[config.mk]
export PLATFORM = asap7
export DESIGN_NAME = last_beat_calc_bp_flat
export DESIGN_NICKNAME = d
export VERILOG_FILES = /design/src/rtl/last_beat_calc_bp_if.sv /design/src/rtl/last_beat_calc_bp.sv /design/src/flat_wrapper.sv
export SDC_FILE = /design/constraint.sdc
export NUM_CORES = 1
export LEC_CHECK = 0
export BUFFER_PORTS_ARGS = -buffer_cell BUFx2_ASAP7_75t_R
export CAP_MARGIN = 10
export CORE_MARGIN = 0.5
export CORE_UTILIZATION = 45
export CORNER = TC
export CTS_CLUSTER_DIAMETER = 25
export DETAILED_ROUTE_END_ITERATION = 8
export PLACE_DENSITY_LB_ADDON = 0.1
export SETUP_SLACK_MARGIN = 2.0
export SLEW_MARGIN = 20
export SYNTH_ARGS = -nofsm -noshare
export SYNTH_HDL_FRONTEND = slang
export SYNTH_SLANG_ARGS = --single-unit
[constraint.sdc]
# times in ps, capacitances in fF
create_clock -name clk -period 700 [get_ports clk]
set_clock_uncertainty 10 [all_clocks]
set_input_delay 140 -clock clk [delete_from_list [all_inputs] [get_ports clk]]
set_output_delay 140 -clock clk [all_outputs]
set_load 2 [all_outputs]
[src/rtl/last_beat_calc_bp_if.sv]
// Beat-address tap, DMA-complete pulse and LAST-flag output handshake
// grouped for last_beat_calc_bp.
//   i_addr_data/i_addr_valid/i_addr_ready : beat address channel
//   i_dma_complete                        : one pulse per finished packet
//   o_prev_beat_last/_valid/_ready        : LAST flag for previous beat
interface last_beat_calc_bp_if #(
    parameter int unsigned ADDR_WIDTH = 12
) ();
    logic [ADDR_WIDTH-1:0] i_addr_data;
    logic                  i_addr_valid;
    logic                  i_addr_ready;
    logic                  i_dma_complete;
    logic                  o_prev_beat_last;
    logic                  o_prev_beat_last_valid;
    logic                  o_prev_beat_last_ready;

    // Driver side (address tap, PS and downstream FIFO)
    modport master (
        output i_addr_data, i_addr_valid, i_dma_complete, o_prev_beat_last_ready,
        input  i_addr_ready, o_prev_beat_last, o_prev_beat_last_valid
    );

    // Calculator side
    modport slave (
        input  i_addr_data, i_addr_valid, i_dma_complete, o_prev_beat_last_ready,
        output i_addr_ready, o_prev_beat_last, o_prev_beat_last_valid
    );
endinterface

[src/rtl/last_beat_calc_bp.sv]
// Tags each accepted DMA beat's predecessor with a LAST flag.
// A beat whose masked address equals BASE_ADDR starts a new packet; a
// DMA-complete pulse ends the oldest outstanding packet.
// Ports:
//   clk, reset     : clock, asynchronous active-high reset
//   bus (slave)    : beat address channel, complete pulse, LAST output
//   o_outstanding  : packets started but not yet completed (registered)
//   o_err_spurious : sticky, a complete arrived with nothing to complete
module last_beat_calc_bp #(
    parameter int unsigned           ADDR_WIDTH = 12,
    parameter int unsigned           BUS_WIDTH  = 32,
    parameter logic [ADDR_WIDTH-1:0] BASE_ADDR  = '0,
    parameter logic [ADDR_WIDTH-1:0] ADDR_MASK  = '1,
    parameter int unsigned           CNT_W      = 2
) (
    input  logic                  clk,
    input  logic                  reset,
    last_beat_calc_bp_if.slave    bus,
    output logic [CNT_W:0]        o_outstanding,
    output logic                  o_err_spurious
);

    localparam int unsigned   CW      = CNT_W + 1;
    localparam logic [CW-1:0] MAX_OUT = CW'(2 ** CNT_W);

    // Bus width only documents the beat size; not used by the logic
    logic w_unused_bus_width;
    assign w_unused_bus_width = (BUS_WIDTH % 8) == 0;

    logic [CW-1:0] r_start_cnt;
    logic [CW-1:0] r_done_cnt;
    logic [CW-1:0] r_pend;
    logic [CW-1:0] r_outstanding;
    logic          r_valid;
    logic          r_last;
    logic          r_err;

    logic          w_slot_free;
    logic          w_addr_ready;
    logic          w_beat;
    logic          w_wrap;
    logic          w_arrive;
    logic          w_spurious;
    logic          w_proc;
    logic [CW-1:0] w_start_nxt;
    logic [CW-1:0] w_done_nxt;
    logic [CW-1:0] w_pend_nxt;
    logic          w_valid_nxt;
    logic          w_last_nxt;

    // Acceptance: output slot must be free and an outstanding slot available
    assign w_slot_free  = !r_valid || bus.o_prev_beat_last_ready;
    assign w_addr_ready = w_slot_free && (r_outstanding != MAX_OUT);
    assign w_beat       = bus.i_addr_valid && w_addr_ready;
    assign w_wrap       = ((bus.i_addr_data ^ BASE_ADDR) & ADDR_MASK) == '0;

    // A complete is only legal while some started packet lacks one
    assign w_arrive   = bus.i_dma_complete && (r_pend < r_outstanding);
    assign w_spurious = bus.i_dma_complete && !w_arrive;

    // Queued completes yield to beats; at most one output load per cycle
    assign w_proc = !w_beat && (r_pend != '0) && w_slot_free;

    // Next-state for counters and output register
    always_comb begin
        w_start_nxt = r_start_cnt;
        w_done_nxt  = r_done_cnt;
        w_valid_nxt = r_valid;
        w_last_nxt  = r_last;

        if (w_beat) begin
            // With nothing outstanding there is no predecessor to tag
            if (r_outstanding != '0) begin
                w_valid_nxt = 1'b1;
                w_last_nxt  = w_wrap;
            end else begin
                w_valid_nxt = 1'b0;
            end
            if (w_wrap) begin
                w_start_nxt = r_start_cnt + CW'(1);
            end
        end else if (w_proc) begin
            w_done_nxt = r_done_cnt + CW'(1);
            // Only the last open packet still needs its final beat tagged;
            // otherwise a later start already released that LAST
            if (r_outstanding == CW'(1)) begin
                w_valid_nxt = 1'b1;
                w_last_nxt  = 1'b1;
            end else begin
                w_valid_nxt = 1'b0;
            end
        end else if (bus.o_prev_beat_last_ready) begin
            w_valid_nxt = 1'b0;
        end

        w_pend_nxt = r_pend + CW'(w_arrive) - CW'(w_proc);
    end

    // State registers
    always_ff @(posedge clk or posedge reset) begin
        if (reset) begin
            r_start_cnt   <= '0;
            r_done_cnt    <= '0;
            r_pend        <= '0;
            r_outstanding <= '0;
            r_valid       <= 1'b0;
            r_last        <= 1'b0;
            r_err         <= 1'b0;
        end else begin
            r_start_cnt   <= w_start_nxt;
            r_done_cnt    <= w_done_nxt;
            r_pend        <= w_pend_nxt;
            r_outstanding <= w_start_nxt - w_done_nxt;
            r_valid       <= w_valid_nxt;
            r_last        <= w_last_nxt;
            r_err         <= r_err | w_spurious;
        end
    end

    assign bus.i_addr_ready           = w_addr_ready;
    assign bus.o_prev_beat_last       = r_last;
    assign bus.o_prev_beat_last_valid = r_valid;
    assign o_outstanding              = r_outstanding;
    assign o_err_spurious             = r_err;

endmodule

[src/flat_wrapper.sv]
// flat-port wrapper written by rule: the top's interface ports become plain ports
module last_beat_calc_bp_flat 
#(
    parameter int unsigned           ADDR_WIDTH = 12,
    parameter int unsigned           BUS_WIDTH  = 32,
    parameter logic [ADDR_WIDTH-1:0] BASE_ADDR  = '0,
    parameter logic [ADDR_WIDTH-1:0] ADDR_MASK  = '1,
    parameter int unsigned           CNT_W      = 2
)
  (clk, reset, o_outstanding, o_err_spurious, bus_i_addr_data, bus_i_addr_valid, bus_i_dma_complete, bus_o_prev_beat_last_ready, bus_i_addr_ready, bus_o_prev_beat_last, bus_o_prev_beat_last_valid);
  last_beat_calc_bp_if #(.ADDR_WIDTH(ADDR_WIDTH)) bus_i ();
  input  logic clk;
  input  logic reset;
  output logic [CNT_W:0] o_outstanding;
  output logic o_err_spurious;
  input wire logic [$bits(bus_i.i_addr_data)-1:0] bus_i_addr_data;
  input wire logic [$bits(bus_i.i_addr_valid)-1:0] bus_i_addr_valid;
  input wire logic [$bits(bus_i.i_dma_complete)-1:0] bus_i_dma_complete;
  input wire logic [$bits(bus_i.o_prev_beat_last_ready)-1:0] bus_o_prev_beat_last_ready;
  output wire logic [$bits(bus_i.i_addr_ready)-1:0] bus_i_addr_ready;
  output wire logic [$bits(bus_i.o_prev_beat_last)-1:0] bus_o_prev_beat_last;
  output wire logic [$bits(bus_i.o_prev_beat_last_valid)-1:0] bus_o_prev_beat_last_valid;
  assign bus_i.i_addr_data = bus_i_addr_data;
  assign bus_i.i_addr_valid = bus_i_addr_valid;
  assign bus_i.i_dma_complete = bus_i_dma_complete;
  assign bus_i.o_prev_beat_last_ready = bus_o_prev_beat_last_ready;
  assign bus_i_addr_ready = bus_i.i_addr_ready;
  assign bus_o_prev_beat_last = bus_i.o_prev_beat_last;
  assign bus_o_prev_beat_last_valid = bus_i.o_prev_beat_last_valid;
  last_beat_calc_bp #(.ADDR_WIDTH(ADDR_WIDTH), .BUS_WIDTH(BUS_WIDTH), .BASE_ADDR(BASE_ADDR), .ADDR_MASK(ADDR_MASK), .CNT_W(CNT_W)) u_core (.clk(clk), .reset(reset), .bus(bus_i), .o_outstanding(o_outstanding), .o_err_spurious(o_err_spurious));
endmodule
==> results of run 1 <==
## state kept, by name (all words and copies together) (netlist names)
register and flops:
u_core.bus.o_prev_beat_last 1, u_core.o_err_spurious 1, u_core.r_start_cnt 3, u_core.r_done_cnt 3, u_core.o_outstanding 3, u_core.r_pend 3
u_core.bus.o_prev_beat_last_valid 1
## through the flow
step / setup WS (ps) / std cells
after global routing: 279.2 / 157
after detailed placement: 237.1 / 153
after floorplan: 267.3 / 92
final: 286.1 / 157
after CTS: 286.8 / 157
after global placement: 239.5 / 153
## area by class of cell
| type | instances | share of cell area, % |
|---|---|---|
| Multi-Input combinational cell | 49 | 36.98 |
| Sequential cell | 15 | 35.88 |
| Inverter | 13 | 3.588 |
| Clock buffer | 4 | 1.840 |
| Tie cell | 15 | 4.140 |
| Timing Repair Buffer | 23 | 10.58 |
| Tap cell | 38 | 6.992 |
## placed cells by master, fill, tap and decap left out, drive strengths merged
| cell type | Yosys | layout |
|---|---|---|
| BUF | 0 | 27 |
| DFFASRHQN | 15 | 15 |
| TIEHI | 1 | 15 |
| INV | 13 | 13 |
| XOR2 | 7 | 7 |
| XNOR2 | 6 | 6 |
| NAND2 | 4 | 4 |
| OA21 | 4 | 4 |
| OR3 | 4 | 4 |
| OR4 | 4 | 4 |
| OR2 | 3 | 3 |
| AND2 | 3 | 3 |
| NOR2 | 2 | 2 |
| AO21 | 2 | 2 |
| FA | 2 | 2 |
| OAI21 | 1 | 1 |
| OA211 | 1 | 1 |
| AND4 | 1 | 1 |
| AOI21 | 1 | 1 |
| OA222 | 1 | 1 |
| MAJ | 1 | 1 |
| AND3 | 1 | 1 |
| OR5 | 1 | 1 |
## cell families after synthesis
group	count (synthesis)
AO/OA/AOI/OAI	10
other	1
buffers and inverters	13
AND/OR/NAND/NOR	23
flip-flops	15
adder cells (fa/ha/maj)	3
XOR/XNOR	13
## tightest hold or removal path, stage by stage, from the launching register on
cell,delay (ps)
DFFASRHQNx1_ASAP7_75t_R,55
INVx1_ASAP7_75t_R,10
AO21x1_ASAP7_75t_R,18
## worst min-delay path by stage
stage                               start               endpoint  depth (start not counted)
global route        u_core.o_err_spurious  u_core.o_err_spurious                          2
detailed placement  u_core.o_err_spurious  u_core.o_err_spurious                          2
floorplan           u_core.r_start_cnt[2]  u_core.r_start_cnt[2]                          1
global placement    u_core.o_err_spurious  u_core.o_err_spurious                          2
finish              u_core.o_err_spurious  u_core.o_err_spurious                          2
CTS                 u_core.o_err_spurious  u_core.o_err_spurious                          2
## routing by layer
layer / share of wire (%) / vias up
M7: 0 / -
M6: 0 / 0
M3: 51 / 41
M2: 36 / 451
M4: 8.6 / 18
M5: 3.7 / 0
M1: - / 314
## power by group through the flow
stage | clock network, mW | registers, mW | logic (mW)
final | 0.0138 | 0.0517 | 0.0785
after global placement | 0 | 0.0524 | 0.0787
after detailed placement | 0 | 0.0526 | 0.0789
after global routing | 0.0148 | 0.0525 | 0.0823
after CTS | 0.0142 | 0.0517 | 0.0791
after floorplan | 0 | 0.0511 | 0.0674
==> metrics.md, run 1 <==
| Metric | Value |
|---|---|
| # H-tree levels | `1` |
| Die X-Extent | `about 6.2 um` |
| Cell area after placement | `15.56 um2` |
| Post-Route Utilization | `between 60% and 70%` |
| Max-capacitance violation count | `0` |
| Post-route cell area | `approximately 16 um2` |
| Routed length on M4 | `between 15 and 20 um` |
| Total number of vias | `around 820` |
| Final Max Tran Viols | `0` |
| CP max stage delay | `between 50 and 60 ps` |
| Setup tns final | `0 ps` |
| Crit path arrival time | `429 ps` |
| Logic pwr share | `roughly 55%` |
| Cell family contributing the most delay on the critical path | `XOR/XNOR gates` |
| Timing endpoint of the critical path | `u_core.o_outstanding[2]` |
| Cell at the root of the clock tree | `BUFx2_ASAP7_75t_R` |
| Sequential-to-total area share from yosys stat | `approximately 47%` |
| Main flop type after synthesis | `DFFASRHQNx1_ASAP7_75t_R` |
| CTS tree | `built` |
| Part of the total power dissipated in sequential elements | `between 30% and 40%` |
| Main combinational cell family by area after synthesis | `simple AND/OR/NAND/NOR gates` |
| Routed wire length per instance | `about 1.2 um` |
| Compound-Gate Fraction of Synth Area | `9.113%` |
| Share of synthesized flip-flops with an asynchronous set or reset | `100.0%` |
| Final Critical Period | `413.9 ps` |
| Status | `finished, final reports clean` |
| Worst reg2reg setup slack | `316 ps` |
| Routed length on M3 | `96 um` |
| Clock Power Share | `under 10%` |
| Count of fill cells added during filler insertion | `between 100 and 150` |
| Worst flop-to-flop path endpoint | `u_core.o_outstanding[2]` |
| Beginning of the critical path | `bus_o_prev_beat_last_ready` |
| Cell with the most instances after synthesis | `DFFASRHQNx1_ASAP7_75t_R` |
| Max Fanout on Critical Path | `5` |
| Endpoint class of the critical path | `flip-flop` |
| Crit-path slowest cell | `OA211x2_ASAP7_75t_R` |
| Power density of the placed cells | `between 9000 and 10,000 mW/mm2` |
| Buf+Inv Stages, Crit Path | `1` |
| Total stage count of the critical path | `10` |
| Quantity of I/O buffers inserted on ports | `23` |
| Number of gates resized after CTS | `0` |
| Count of cells along the worst register-to-register path | `9` |
| Post-synth top area share | `46.76%` |
| Number of buffers on the longest clock path | `2` |
| Kind of critical path | `input pin to flip-flop` |
| Vias per std cell | `approximately 5.2` |
| Post-synthesis instance total | `roughly 80` |
| Max-slew headroom | `60.41%` |
| Worst-case hold slack | `around 56 ps` |
| Leading post-synthesis cells by instance count | `15 x DFFASRHQNx1_ASAP7_75t_R, 13 x INVx1_ASAP7_75t_R, 7 x XOR2x2_ASAP7_75t_R` |
| Syn Area/Cell | `about 0.16 um2` |
| Adder and majority cell fraction of the synthesized area | `between 4 and 5%` |
| Synthesized flop and latch total | `15` |
| Critical path's most frequent cell | `XNOR2x2_ASAP7_75t_R` |
| Startpoint class of the critical path | `input pin` |
| Int Pwr | `~0.09 mW` |
| Area of the core region | `between 20 and 30 um2` |
| Leading cell types by total area after synthesis | `DFFASRHQNx1_ASAP7_75t_R 47%, XOR2x2_ASAP7_75t_R 9.2%, XNOR2x2_ASAP7_75t_R 6.6%, INVx1_ASAP7_75t_R 4.7%, FAx1_ASAP7_75t_R 3.4%` |
| Global placer's final weighted congestion | `0.4765` |
| Sink count of the clock tree | `15` |
| Sw power | `about 0.053 mW` |
| Cell area after technology mapping | `around 12 um2` |
| Sequential cell area in the final layout | `between 5 and 6 um2` |
| M4 Usage GRT | `2.227%` |
| Area of combinational cells with multiple inputs | `slightly below 6 um2` |
| Clock latency of the later-clocked register in the worst-skew pair | `~43 ps` |
| Effective utilization at floorplan | `a little under half` |
| Total wire length | `~190 um` |
| Number of antenna-violating nets in the routed design | `0` |
| Worst ir drop on vdd | `between 3 and 4 mV` |
| Most used routing layer in global routing | `M2` |
| Ports | `24` |
| Largest net degree at the start of global routing | `16` |
| GR Layer Usage M2 | `between 15 and 20%` |
| Length of the first detailed-routing pass in iterations | `2` |
| Class of the tightest hold or removal check | `flip-flop to flip-flop` |
| Global-route wire length before repair | `314 um` |
| FP Rows | `19` |
| Share of total power consumed by net switching | `36.63%` |
| Xor/xnor cell area share of the yosys netlist | `17.27%` |
| Layout overhead on the synthesized area | `30.33%` |
| Portion of the clock cycle consumed by the worst path in the final layout | `approximately three fifths` |
| Number of buffers inserted to repair setup after CTS | `0` |
| Count of warnings emitted by yosys | `1` |
| Residual overflow from global routing | `0` |
| Number of buffers added by the clock tree synthesis step | `3` |
| Total track usage | `between 6 and 7%` |
| # setup viols final | `0` |
| Fin nets | `between 100 and 150` |
| Die height | `6.198 um` |
| Reg2Reg Launch Point | `u_core.o_outstanding[1]` |
| Post-layout power | `0.1441 mW` |
| Cts hold-fix bufs | `0` |
| Cell type with the largest total area after synthesis | `DFFASRHQNx1_ASAP7_75t_R` |
| Estimated wirelength of the detail-placed design | `around 150 um` |
| M3 usage in global routing | `between 10% and 20%` |
| Post-route M2 wirelength | `about 67 um` |
| Worst Max-Slew Pin Slew | `about 130 ps` |
| Number of diodes | `0` |
| Required time of the critical path | `~720 ps` |
| Drt drc | `0` |
| Unrepaired setup endpoints after global routing | `no` |
| Simple-gate share of the synthesized area | `around 17%` |
| Fraction of layout instances using a drive strength above 1 | `43.70%` |
| Leakage power | `between 9 and 10 nW` |
| Yosys cell types | `23` |
| Clock transition at the register clock pins on the worst setup and hold paths after CTS | `around 27 ps` |
| Vias in the first global route | `760` |
| Die footprint | `38.42 um2` |
| Cell-by-cell trace of the critical path | `BUFx2 -> OA21x2 -> OAI21x1 -> OA211x2 -> NAND2x1 -> XNOR2x2 -> FAx1 -> XOR2x2 -> XNOR2x2 -> XNOR2x1` |
| Maximum achievable frequency | `between 2 and 2.5 GHz` |
| First DRT Iteration DRCs | `23` |
| Count of endpoints failing hold in the final timing report | `0` |
Power figures use the tool's default switching activity.
==> run 2: changes to the inputs <==
--- a/config.mk
+++ b/config.mk
@@ -5,6 +5,7 @@
 export SDC_FILE = /design/constraint.sdc
 export NUM_CORES = 1
 export LEC_CHECK = 0
+export ABC_AREA = 1
 export BUFFER_PORTS_ARGS = -buffer_cell BUFx2_ASAP7_75t_R
 export CAP_MARGIN = 10
 export CORE_MARGIN = 0.5
==> constraint.sdc (replaced) <==
# times in ps, capacitances in fF
create_clock -name clk -period 340 [get_ports clk]
set_clock_uncertainty 10 [all_clocks]
set_input_delay 68 -clock clk [delete_from_list [all_inputs] [get_ports clk]]
set_output_delay 68 -clock clk [all_outputs]
set_load 2 [all_outputs]
==> run 2 against run 1 <==
Area after synthesis rose by 17%. Final cell count rose by 25%. Flip-flop and latch count stayed put. Core utilization is 4.7 points higher. Sequential share of layout area down 6.7 points. Register-to-register slack worse by 310 ps. Largest cell class unchanged. Critical path type is now flip-flop to flip-flop. Via count grew 19%. First-iteration DRC count is 43% higher. Total power rose to 2.6 times the previous value. Setup slack got worse by 280 ps.
==> metrics.md, run 2 <==
| Metric | Value |
|---|---|
| Status | `finished, final reports clean` |
| Sequential-to-total area share from yosys stat | `39.92% (-6.8 points)` |
| Portion of the clock cycle consumed by the worst path in the final layout | `between 90% and 100%` |
| Die height | `6.626 um (+6.9%)` |
| Hold EP | `u_core.o_err_spurious` |
| Cell type with the largest total area after synthesis | `DFFASRHQNx1_ASAP7_75t_R` |
| Post-synthesis instance total | `101 (+29%)` |
| Endpoint class of the critical path | `flip-flop` |
| Count of cells along the worst register-to-register path | `12 (+3)` |
| Max-capacitance violation count | `0 (unchanged)` |
| Final Critical Period | `335.6 ps` |
| Worst-case hold slack | `31.58 ps (-24.44 ps)` |
| Cts hold-fix bufs | `0 (unchanged)` |
| Main flop type after synthesis | `DFFASRHQNx1_ASAP7_75t_R` |
| Length of the first detailed-routing pass in iterations | `3 (+1)` |
| Startpoint class of the critical path | `flip-flop` |
| Synthesized flop and latch total | `15 (unchanged)` |
| Max Fanout on Critical Path | `3 (-2)` |
| Final Max Tran Viols | `0 (unchanged)` |
| Leading cell types by total area after synthesis | `DFFASRHQNx1_ASAP7_75t_R 40%, XOR2x2_ASAP7_75t_R 9.0%, NOR2x1_ASAP7_75t_R 7.4%, INVx1_ASAP7_75t_R 6.8%, NAND2x1_ASAP7_75t_R 5.5%` |
| Estimated wirelength of the detail-placed design | `195.2 um (+29%)` |
| Count of endpoints failing hold in the final timing report | `0 (unchanged)` |
| Routed wire length per instance | `1.157 um (-2.8%)` |
| Cell area after technology mapping | `14.25 um2 (+17%)` |
| Vias per std cell | `4.985 (-5.0%)` |
| Worst reg2reg setup slack | `4 ps (-312 ps)` |
| Cell area after placement | `18.66 um2 (+20%)` |
| Ports | `24 (unchanged)` |
| Logic pwr share | `61.2% (+6.7 points)` |
| Syn Area/Cell | `0.1410 um2 (-9.5%)` |
| Sw power | `0.1585 mW (+200%)` |
| Most common cell after layout, fill and taps aside | `BUFx2_ASAP7_75t_R` |
| Class of the tightest hold or removal check | `input pin to flip-flop` |
| Largest net degree at the start of global routing | `16 (unchanged)` |
| Worst-case setup margin in the final layout | `4.425 ps (-281.6 ps)` |
| Number of antenna-violating nets in the routed design | `0 (unchanged)` |
| # H-tree levels | `1 (unchanged)` |
| Part of the total power dissipated in sequential elements | `28.6% (-7.3 points)` |
| CTS tree | `built` |
| Global-route wire length before repair | `392 um (+25%)` |
| First DRT Iteration DRCs | `33 (+43%)` |
| Worst ir drop on vdd | `10.28 mV (+180%)` |
| Drt drc | `0 (unchanged)` |
| Total track usage | `7.180% (+0.20 points)` |
| Required time of the critical path | `357 ps (-358 ps)` |
| Number of buffers on the longest clock path | `2 (unchanged)` |
| Hold Crit Depth | `2 (unchanged)` |
| Cell-by-cell trace of the critical path | `NAND2x2 -> NOR2x2 -> NOR2x2 -> NAND3x2 -> XOR2x2 -> INVx2 -> NAND2x2 -> FAx1 -> INVx1 -> OAI21x1 -> NAND2x1 -> XOR2x1` |
| Clock Power Share | `10.3% (+0.7 points)` |
| Residual overflow from global routing | `0 (unchanged)` |
| CP max stage delay | `74 ps (+22 ps)` |
| Layout overhead on the synthesized area | `36.95%` |
| Count of fill cells added during filler insertion | `180 (+25%)` |
| Power density of the placed cells | `19,490 mW/mm2 (+110%)` |
| Maximum achievable frequency | `just under 3 GHz` |
| Reg2Reg Launch Point | `u_core.o_outstanding[0]` |
| Commonest non-fill, non-tap cells in the layout | `26 x BUFx2_ASAP7_75t_R, 21 x INVx1_ASAP7_75t_R, 15 x BUFx3_ASAP7_75t_R, 15 x DFFASRHQNx1_ASAP7_75t_R, 15 x TIEHIx1_ASAP7_75t_R` |
| Fraction of layout instances using a drive strength above 1 | `40.13% (-3.6 points)` |
| Post-route cell area | `19.51 um2 (+23%)` |
| Share of total power consumed by net switching | `41.70% (+5.1 points)` |
| Global placer's final weighted congestion | `0.4969 (+4.3%)` |
| Int Pwr | `0.2216 mW (+140%)` |
| Quantity of I/O buffers inserted on ports | `23 (unchanged)` |
| Startpoint of the worst hold path | `bus_i_dma_complete` |
| Cell at the root of the clock tree | `BUFx2_ASAP7_75t_R` |
| Number of diodes | `0 (unchanged)` |
| Die X-Extent | `6.626 um (+6.9%)` |
| Leading post-synthesis cells by instance count | `22 x INVx1_ASAP7_75t_R, 15 x DFFASRHQNx1_ASAP7_75t_R, 12 x NOR2x1_ASAP7_75t_R` |
| Crit path arrival time | `353 ps (-76 ps)` |
| Vias in the first global route | `941 (+24%)` |
| Kind of critical path | `flip-flop to flip-flop` |
| Leakage power | `13.00 nW (+32%)` |
| FP Rows | `20 (+1)` |
| Max-slew headroom | `59.43% (-0.98 points)` |
| # setup viols final | `0 (unchanged)` |
| Die footprint | `43.90 um2 (+14%)` |
| Cell with the most instances after synthesis | `INVx1_ASAP7_75t_R` |
| Clock transition at the register clock pins on the worst setup and hold paths after CTS | `30 ps (+3 ps)` |
| Crit-path slowest cell | `DFFASRHQNx1_ASAP7_75t_R` |
| Effective utilization at floorplan | `47.43% (+1.2 points)` |
| Number of buffers added by the clock tree synthesis step | `3 (unchanged)` |
| Worst flop-to-flop path endpoint | `u_core.o_outstanding[2]` |
| Count of warnings emitted by yosys | `1 (unchanged)` |
| Worst Setup Slack post-DPL | `-6.163 ps (-243.2 ps)` |
| Worst Max-Slew Pin Slew | `129.8 ps (+3.147 ps)` |
| Share of synthesized flip-flops with an asynchronous set or reset | `100.0% (unchanged)` |
| Unrepaired setup endpoints after global routing | `yes` |
| Area of the core region | `30.03 um2 (+14%)` |
| Post-synth top area share | `39.92% (-6.8 points)` |
| Total number of vias | `982 (+19%)` |
| Clock latency of the later-clocked register in the worst-skew pair | `44 ps (about the same)` |
| Total wire length | `228 um (+22%)` |
| Sink count of the clock tree | `15 (unchanged)` |
| Fin nets | `177 (+27%)` |
| Yosys cell types | `23 (unchanged)` |
-- run 2: changes by cell type after synthesis, moves of 5 or more --
cell and change:
NAND2x1_ASAP7_75t_R +5, INVx1_ASAP7_75t_R +9, NOR2x1_ASAP7_75t_R +10, XNOR2x2_ASAP7_75t_R -5
-- run 2: worst max path at each step --
stage | from | to | slack [ps] | cells after the start
floorplan | u_core.o_outstanding[1] | u_core.o_outstanding[2] | -6 | 12
global placement | bus_o_prev_beat_last_ready | u_core.o_outstanding[2] | -1 | 11
detailed placement | bus_o_prev_beat_last_ready | u_core.o_outstanding[2] | -6 | 11
CTS | u_core.o_outstanding[0] | u_core.o_outstanding[2] | 1 | 12
global route | u_core.o_outstanding[0] | u_core.o_outstanding[2] | -10 | 12
finish | u_core.o_outstanding[0] | u_core.o_outstanding[2] | 4 | 12
-- run 2: kinds of logic (layout without fill, tap and decap cells) --
family / Yosys count / count (layout) / synth area share, %
AND/OR/NAND/NOR: 36 / 36 / 27.74
buffers and inverters: 23 / 65 / 7.165
flip-flops: 15 / 15 / 39.92
AO/OA/AOI/OAI: 13 / 13 / 9.928
XOR/XNOR: 9 / 9 / 10.24
adder cells (fa/ha/maj): 4 / 4 / 4.708
other: 1 / 15 / 0.3071
-- run 2: cell type report --
cell class              instances  area (um2)  share of cell area [%]
inverters                      23       1.035                   5.306
multi-input cells              62       7.552                   38.71
flip-flops and latches         15       5.686                   29.15
tie cells                      15      0.6561                   3.363
well taps                      40       1.166                   5.979
clock buffers                   4      0.4228                   2.167
repair buffers                 38       2.989                   15.32
-- run 2: critical path: cells and delay by family (launching register included) --
family,cells,cell delay [ps]
fa+ha+maj,1,26
compound gates,1,14
xor+xnor,2,61
simple gates,6,103
flops,1,74
buf+inv,2,30
-- run 2: what timing repair did --
item	in CTS	in global routing
setup buffers	2	2
endpoints found under the hold margin	0	0
resized for setup	2	0
endpoints found under the setup margin	1	1
pin swaps	7	7
-- run 2: metal layers --
metal | up-vias | wire length (um) | GRT usage (%) | share of wire (%)
M1 | 395 | - | - | -
M2 | 528 | 78 | 15.15 | 34
M3 | 43 | 124 | 16.00 | 54
M4 | 16 | 15 | 1.868 | 6.6
M5 | 0 | 10 | 2.018 | 4.4
M6 | 0 | 0 | 0 | 0
M7 | - | 0 | 0 | 0
-- run 2: per-stage QoR --
stage / std cells / setup TNS (ps) / utilization (%) / total power [mW]
after floorplan: 115 / -6.408 / - / 0.2786
after CTS: 195 / 0 / 64.37 / 0.3784
after global routing: 197 / -10.01 / 64.95 / 0.3950
after global placement: 189 / -1.357 / 62.14 / 0.3312
final: 197 / 0 / 64.95 / 0.3802
after detailed placement: 189 / -6.163 / 62.14 / 0.3351
-- run 2: power groups by stage --
stage | registers, mW | logic, mW | clock network [mW]
after floorplan | 0.111 | 0.168 | 0
after global placement | 0.110 | 0.221 | 0
after detailed placement | 0.111 | 0.224 | 0
after CTS | 0.109 | 0.230 | 0.0393
after global routing | 0.111 | 0.243 | 0.0411
final | 0.109 | 0.233 | 0.0390
==> run 3: changes to the inputs <==
--- a/config.mk
+++ b/config.mk
@@ -8,8 +8,10 @@
 export ABC_AREA = 1
 export BUFFER_PORTS_ARGS = -buffer_cell BUFx2_ASAP7_75t_R
 export CAP_MARGIN = 10
+export CELL_PAD_IN_SITES_DETAIL_PLACEMENT = 1
+export CELL_PAD_IN_SITES_GLOBAL_PLACEMENT = 1
 export CORE_MARGIN = 0.5
-export CORE_UTILIZATION = 45
+export CORE_UTILIZATION = 38
 export CORNER = TC
 export CTS_CLUSTER_DIAMETER = 25
 export DETAILED_ROUTE_END_ITERATION = 8
==> constraint.sdc (replaced) <==
# times in ps, capacitances in fF
create_clock -name clk -period 340 [get_ports clk]
set_clock_uncertainty 10 [all_clocks]
set_input_delay 34 -clock clk [delete_from_list [all_inputs] [get_ports clk]]
set_output_delay 34 -clock clk [all_outputs]
set_load 2 [all_outputs]
==> run 3 against run 2 <==
Cell area down 2.0%. Worst hold slack worse by 26 ps. Critical endpoint unchanged. Register-to-register slack worse by 4 ps.
==> metrics.md, run 3 (synthesized netlist as in run 2, its figures left out) <==
| Metric | Value |
|---|---|
| Worst-case setup margin in the final layout | `0.6536 ps (-3.771 ps)` |
| Final Critical Period | `339.3 ps (+3.771 ps)` |
| Max Fanout on Critical Path | `3 (unchanged)` |
| Effective utilization at floorplan | `39.65% (-7.8 points)` |
| Layout overhead on the synthesized area | `34.18%` |
| Fin nets | `172 (-2.8%)` |
| Startpoint class of the critical path | `flip-flop` |
| Largest net degree at the start of global routing | `16 (unchanged)` |
| Endpoint class of the critical path | `flip-flop` |
| Clock transition at the register clock pins on the worst setup and hold paths after CTS | `29 ps (about the same)` |
| Worst Setup Slack post-DPL | `-0.1650 ps (+5.998 ps)` |
| FP Rows | `22 (+10%)` |
| Sink count of the clock tree | `15 (unchanged)` |
| Vias in the first global route | `1,048 (+11%)` |
| Portion of the clock cycle consumed by the worst path in the final layout | `99.81% (+1.1 points)` |
| Die footprint | `50.72 um2 (+16%)` |
| # setup viols final | `0 (unchanged)` |
| Timing endpoint of the critical path | `u_core.o_outstanding[2]` |
| Worst ir drop on vdd | `4.116 mV (-60%)` |
| Number of buffers on the longest clock path | `2 (unchanged)` |
| Clock latency of the later-clocked register in the worst-skew pair | `44 ps (about the same)` |
| Cell at the root of the clock tree | `BUFx2_ASAP7_75t_R` |
| Cell area after placement | `18.60 um2 (-0.31%)` |
| Vias per std cell | `5.051 (+1.3%)` |
| Max-capacitance violation count | `0 (unchanged)` |
| Total number of vias | `990 (+0.81%)` |
| Worst reg2reg setup slack | `0.7 ps (-4 ps)` |
| Total wire length | `248 um (+8.8%)` |
| Crit path arrival time | `356 ps (+3 ps)` |
| Post-route cell area | `19.11 um2 (-2.0%)` |
| Unrepaired setup endpoints after global routing | `yes` |
| Worst flop-to-flop path endpoint | `u_core.o_outstanding[2]` |
| Final Max Tran Viols | `0 (unchanged)` |
| Status | `finished, final reports clean` |
| Number of diodes | `0 (unchanged)` |
| Global-route wire length before repair | `422 um (+7.7%)` |
| Estimated wirelength of the detail-placed design | `219.6 um (+13%)` |
| Number of buffers added by the clock tree synthesis step | `3 (unchanged)` |
| Die X-Extent | `7.122 um (+7.5%)` |
| Reg2Reg Launch Point | `u_core.o_outstanding[1]` |
| Count of endpoints failing hold in the final timing report | `0 (unchanged)` |
| Residual overflow from global routing | `0 (unchanged)` |
| Worst Max-Slew Pin Slew | `127.9 ps (-1.967 ps)` |
| Maximum achievable frequency | `2.947 GHz (-1.1%)` |
| Class of the tightest hold or removal check | `input pin to asynchronous set/reset pin` |
| Number of antenna-violating nets in the routed design | `0 (unchanged)` |
| Power density of the placed cells | `19,290 mW/mm2 (-1.0%)` |
| First DRT Iteration DRCs | `9 (-73%)` |
| Required time of the critical path | `357 ps (about the same)` |
| Drt drc | `0 (unchanged)` |
| Die height | `7.122 um (+7.5%)` |
| Fraction of layout instances using a drive strength above 1 | `37.50% (-2.6 points)` |
| Commonest non-fill, non-tap cells in the layout | `27 x BUFx2_ASAP7_75t_R, 21 x INVx1_ASAP7_75t_R, 15 x DFFASRHQNx1_ASAP7_75t_R, 15 x TIEHIx1_ASAP7_75t_R, 12 x NOR2x1_ASAP7_75t_R` |
| Quantity of I/O buffers inserted on ports | `23 (unchanged)` |
| Area of the core region | `35.93 um2 (+20%)` |
| # H-tree levels | `1 (unchanged)` |
| Global placer's final weighted congestion | `0.4720 (-5.0%)` |
| Max-slew headroom | `60.04% (+0.61 points)` |
| Routed wire length per instance | `1.265 um (+9.3%)` |
| Count of cells along the worst register-to-register path | `12 (unchanged)` |
| Beginning of the critical path | `u_core.o_outstanding[1]` |
| CTS tree | `built` |
| Most common cell after layout, fill and taps aside | `BUFx2_ASAP7_75t_R` |
| Length of the first detailed-routing pass in iterations | `2 (-1)` |
| Leakage power | `12.14 nW (-6.6%)` |
| Number of buffers inserted to repair setup after CTS | `0 (-2)` |
| Ports | `24 (unchanged)` |
| Total track usage | `6.851% (-0.33 points)` |
| Kind of critical path | `flip-flop to flip-flop` |
-- run 3: cell count changes in the layout (fill, tap and decap cells not counted), sizes merged --
cell  change
BUF       -5
-- run 3: timing repair --
item	CTS	global route
resized for setup	1	0
hold buffers	1	0
endpoints found under the hold margin	1	0
pin swaps	1	0
endpoints found under the setup margin	1	1
-- run 3: worst min-delay path by stage --
stage                        from                     to  slack (ps)  depth (start not counted)
2_1_floorplan  bus_i_dma_complete  u_core.o_err_spurious          31                          1
3_3_place_gp   bus_i_dma_complete  u_core.o_err_spurious          51                          2
3_5_place_dp   bus_i_dma_complete  u_core.o_err_spurious          52                          2
4_1_cts                     reset   u_core.r_done_cnt[2]           6                          2
5_1_grt                     reset  u_core.o_err_spurious           7                          2
6_report                    reset  u_core.o_err_spurious           5                          2
-- run 3: report_power, final --
part	internal, mW	leakage, nW	switching, mW
clock	0.0214	0.512	0.0171
sequential	0.0833	2.75	0.0238
combinational	0.108	8.88	0.115
-- run 3: per-stage QoR --
stage | instances | TNS (ps) | power [mW] | hold slack (ps) | utilization [%]
floorplan | 115 | -6.408 | 0.2786 | 31.18 | -
global placement | 191 | 0 | 0.3292 | 51.01 | 51.79
detailed placement | 191 | -0.1650 | 0.3327 | 51.75 | 51.79
CTS | 196 | -0.3595 | 0.3714 | 6.080 | 53.21
global route | 196 | -9.961 | 0.3842 | 7.155 | 53.21
finish | 196 | 0 | 0.3688 | 5.416 | 53.21
-- run 3: cell type report --
type | instances | area (um2)
repair buffers | 33 | 2.537
fillers | 254 | 16.81
inverters | 23 | 1.035
flip-flops and latches | 15 | 5.686
multi-input cells | 62 | 7.494
tie cells | 15 | 0.6561
well taps | 44 | 1.283
clock buffers | 4 | 0.4228
-- run 3: metal layers --
metal | global-route usage [%] | vias to the layer above | routed length (um) | part of all wire (%)
M3 | 15.47 | 37 | 135 | 54
M4 | 2.445 | 22 | 15 | 6.0
M7 | 0 | - | 0 | 0
M6 | 0 | 0 | 0 | 0
M2 | 12.70 | 546 | 85 | 34
M5 | 2.511 | 0 | 12 | 4.8
M1 | - | 385 | - | -
-- run 3: worst max-delay path, cell delays in order (launching register included) --
cell and delay (ps):
DFFASRHQNx1_ASAP7_75t_R 76, NAND2x2_ASAP7_75t_R 22, NOR2x2_ASAP7_75t_R 17, NOR2x2_ASAP7_75t_R 21, NAND3x2_ASAP7_75t_R 16, XOR2x2_ASAP7_75t_R 39
INVx2_ASAP7_75t_R 8, NAND2x1_ASAP7_75t_R 13, FAx1_ASAP7_75t_R 27, INVx1_ASAP7_75t_R 20, OAI21x1_ASAP7_75t_R 14, NAND2x1_ASAP7_75t_R 16
XOR2x1_ASAP7_75t_R 23
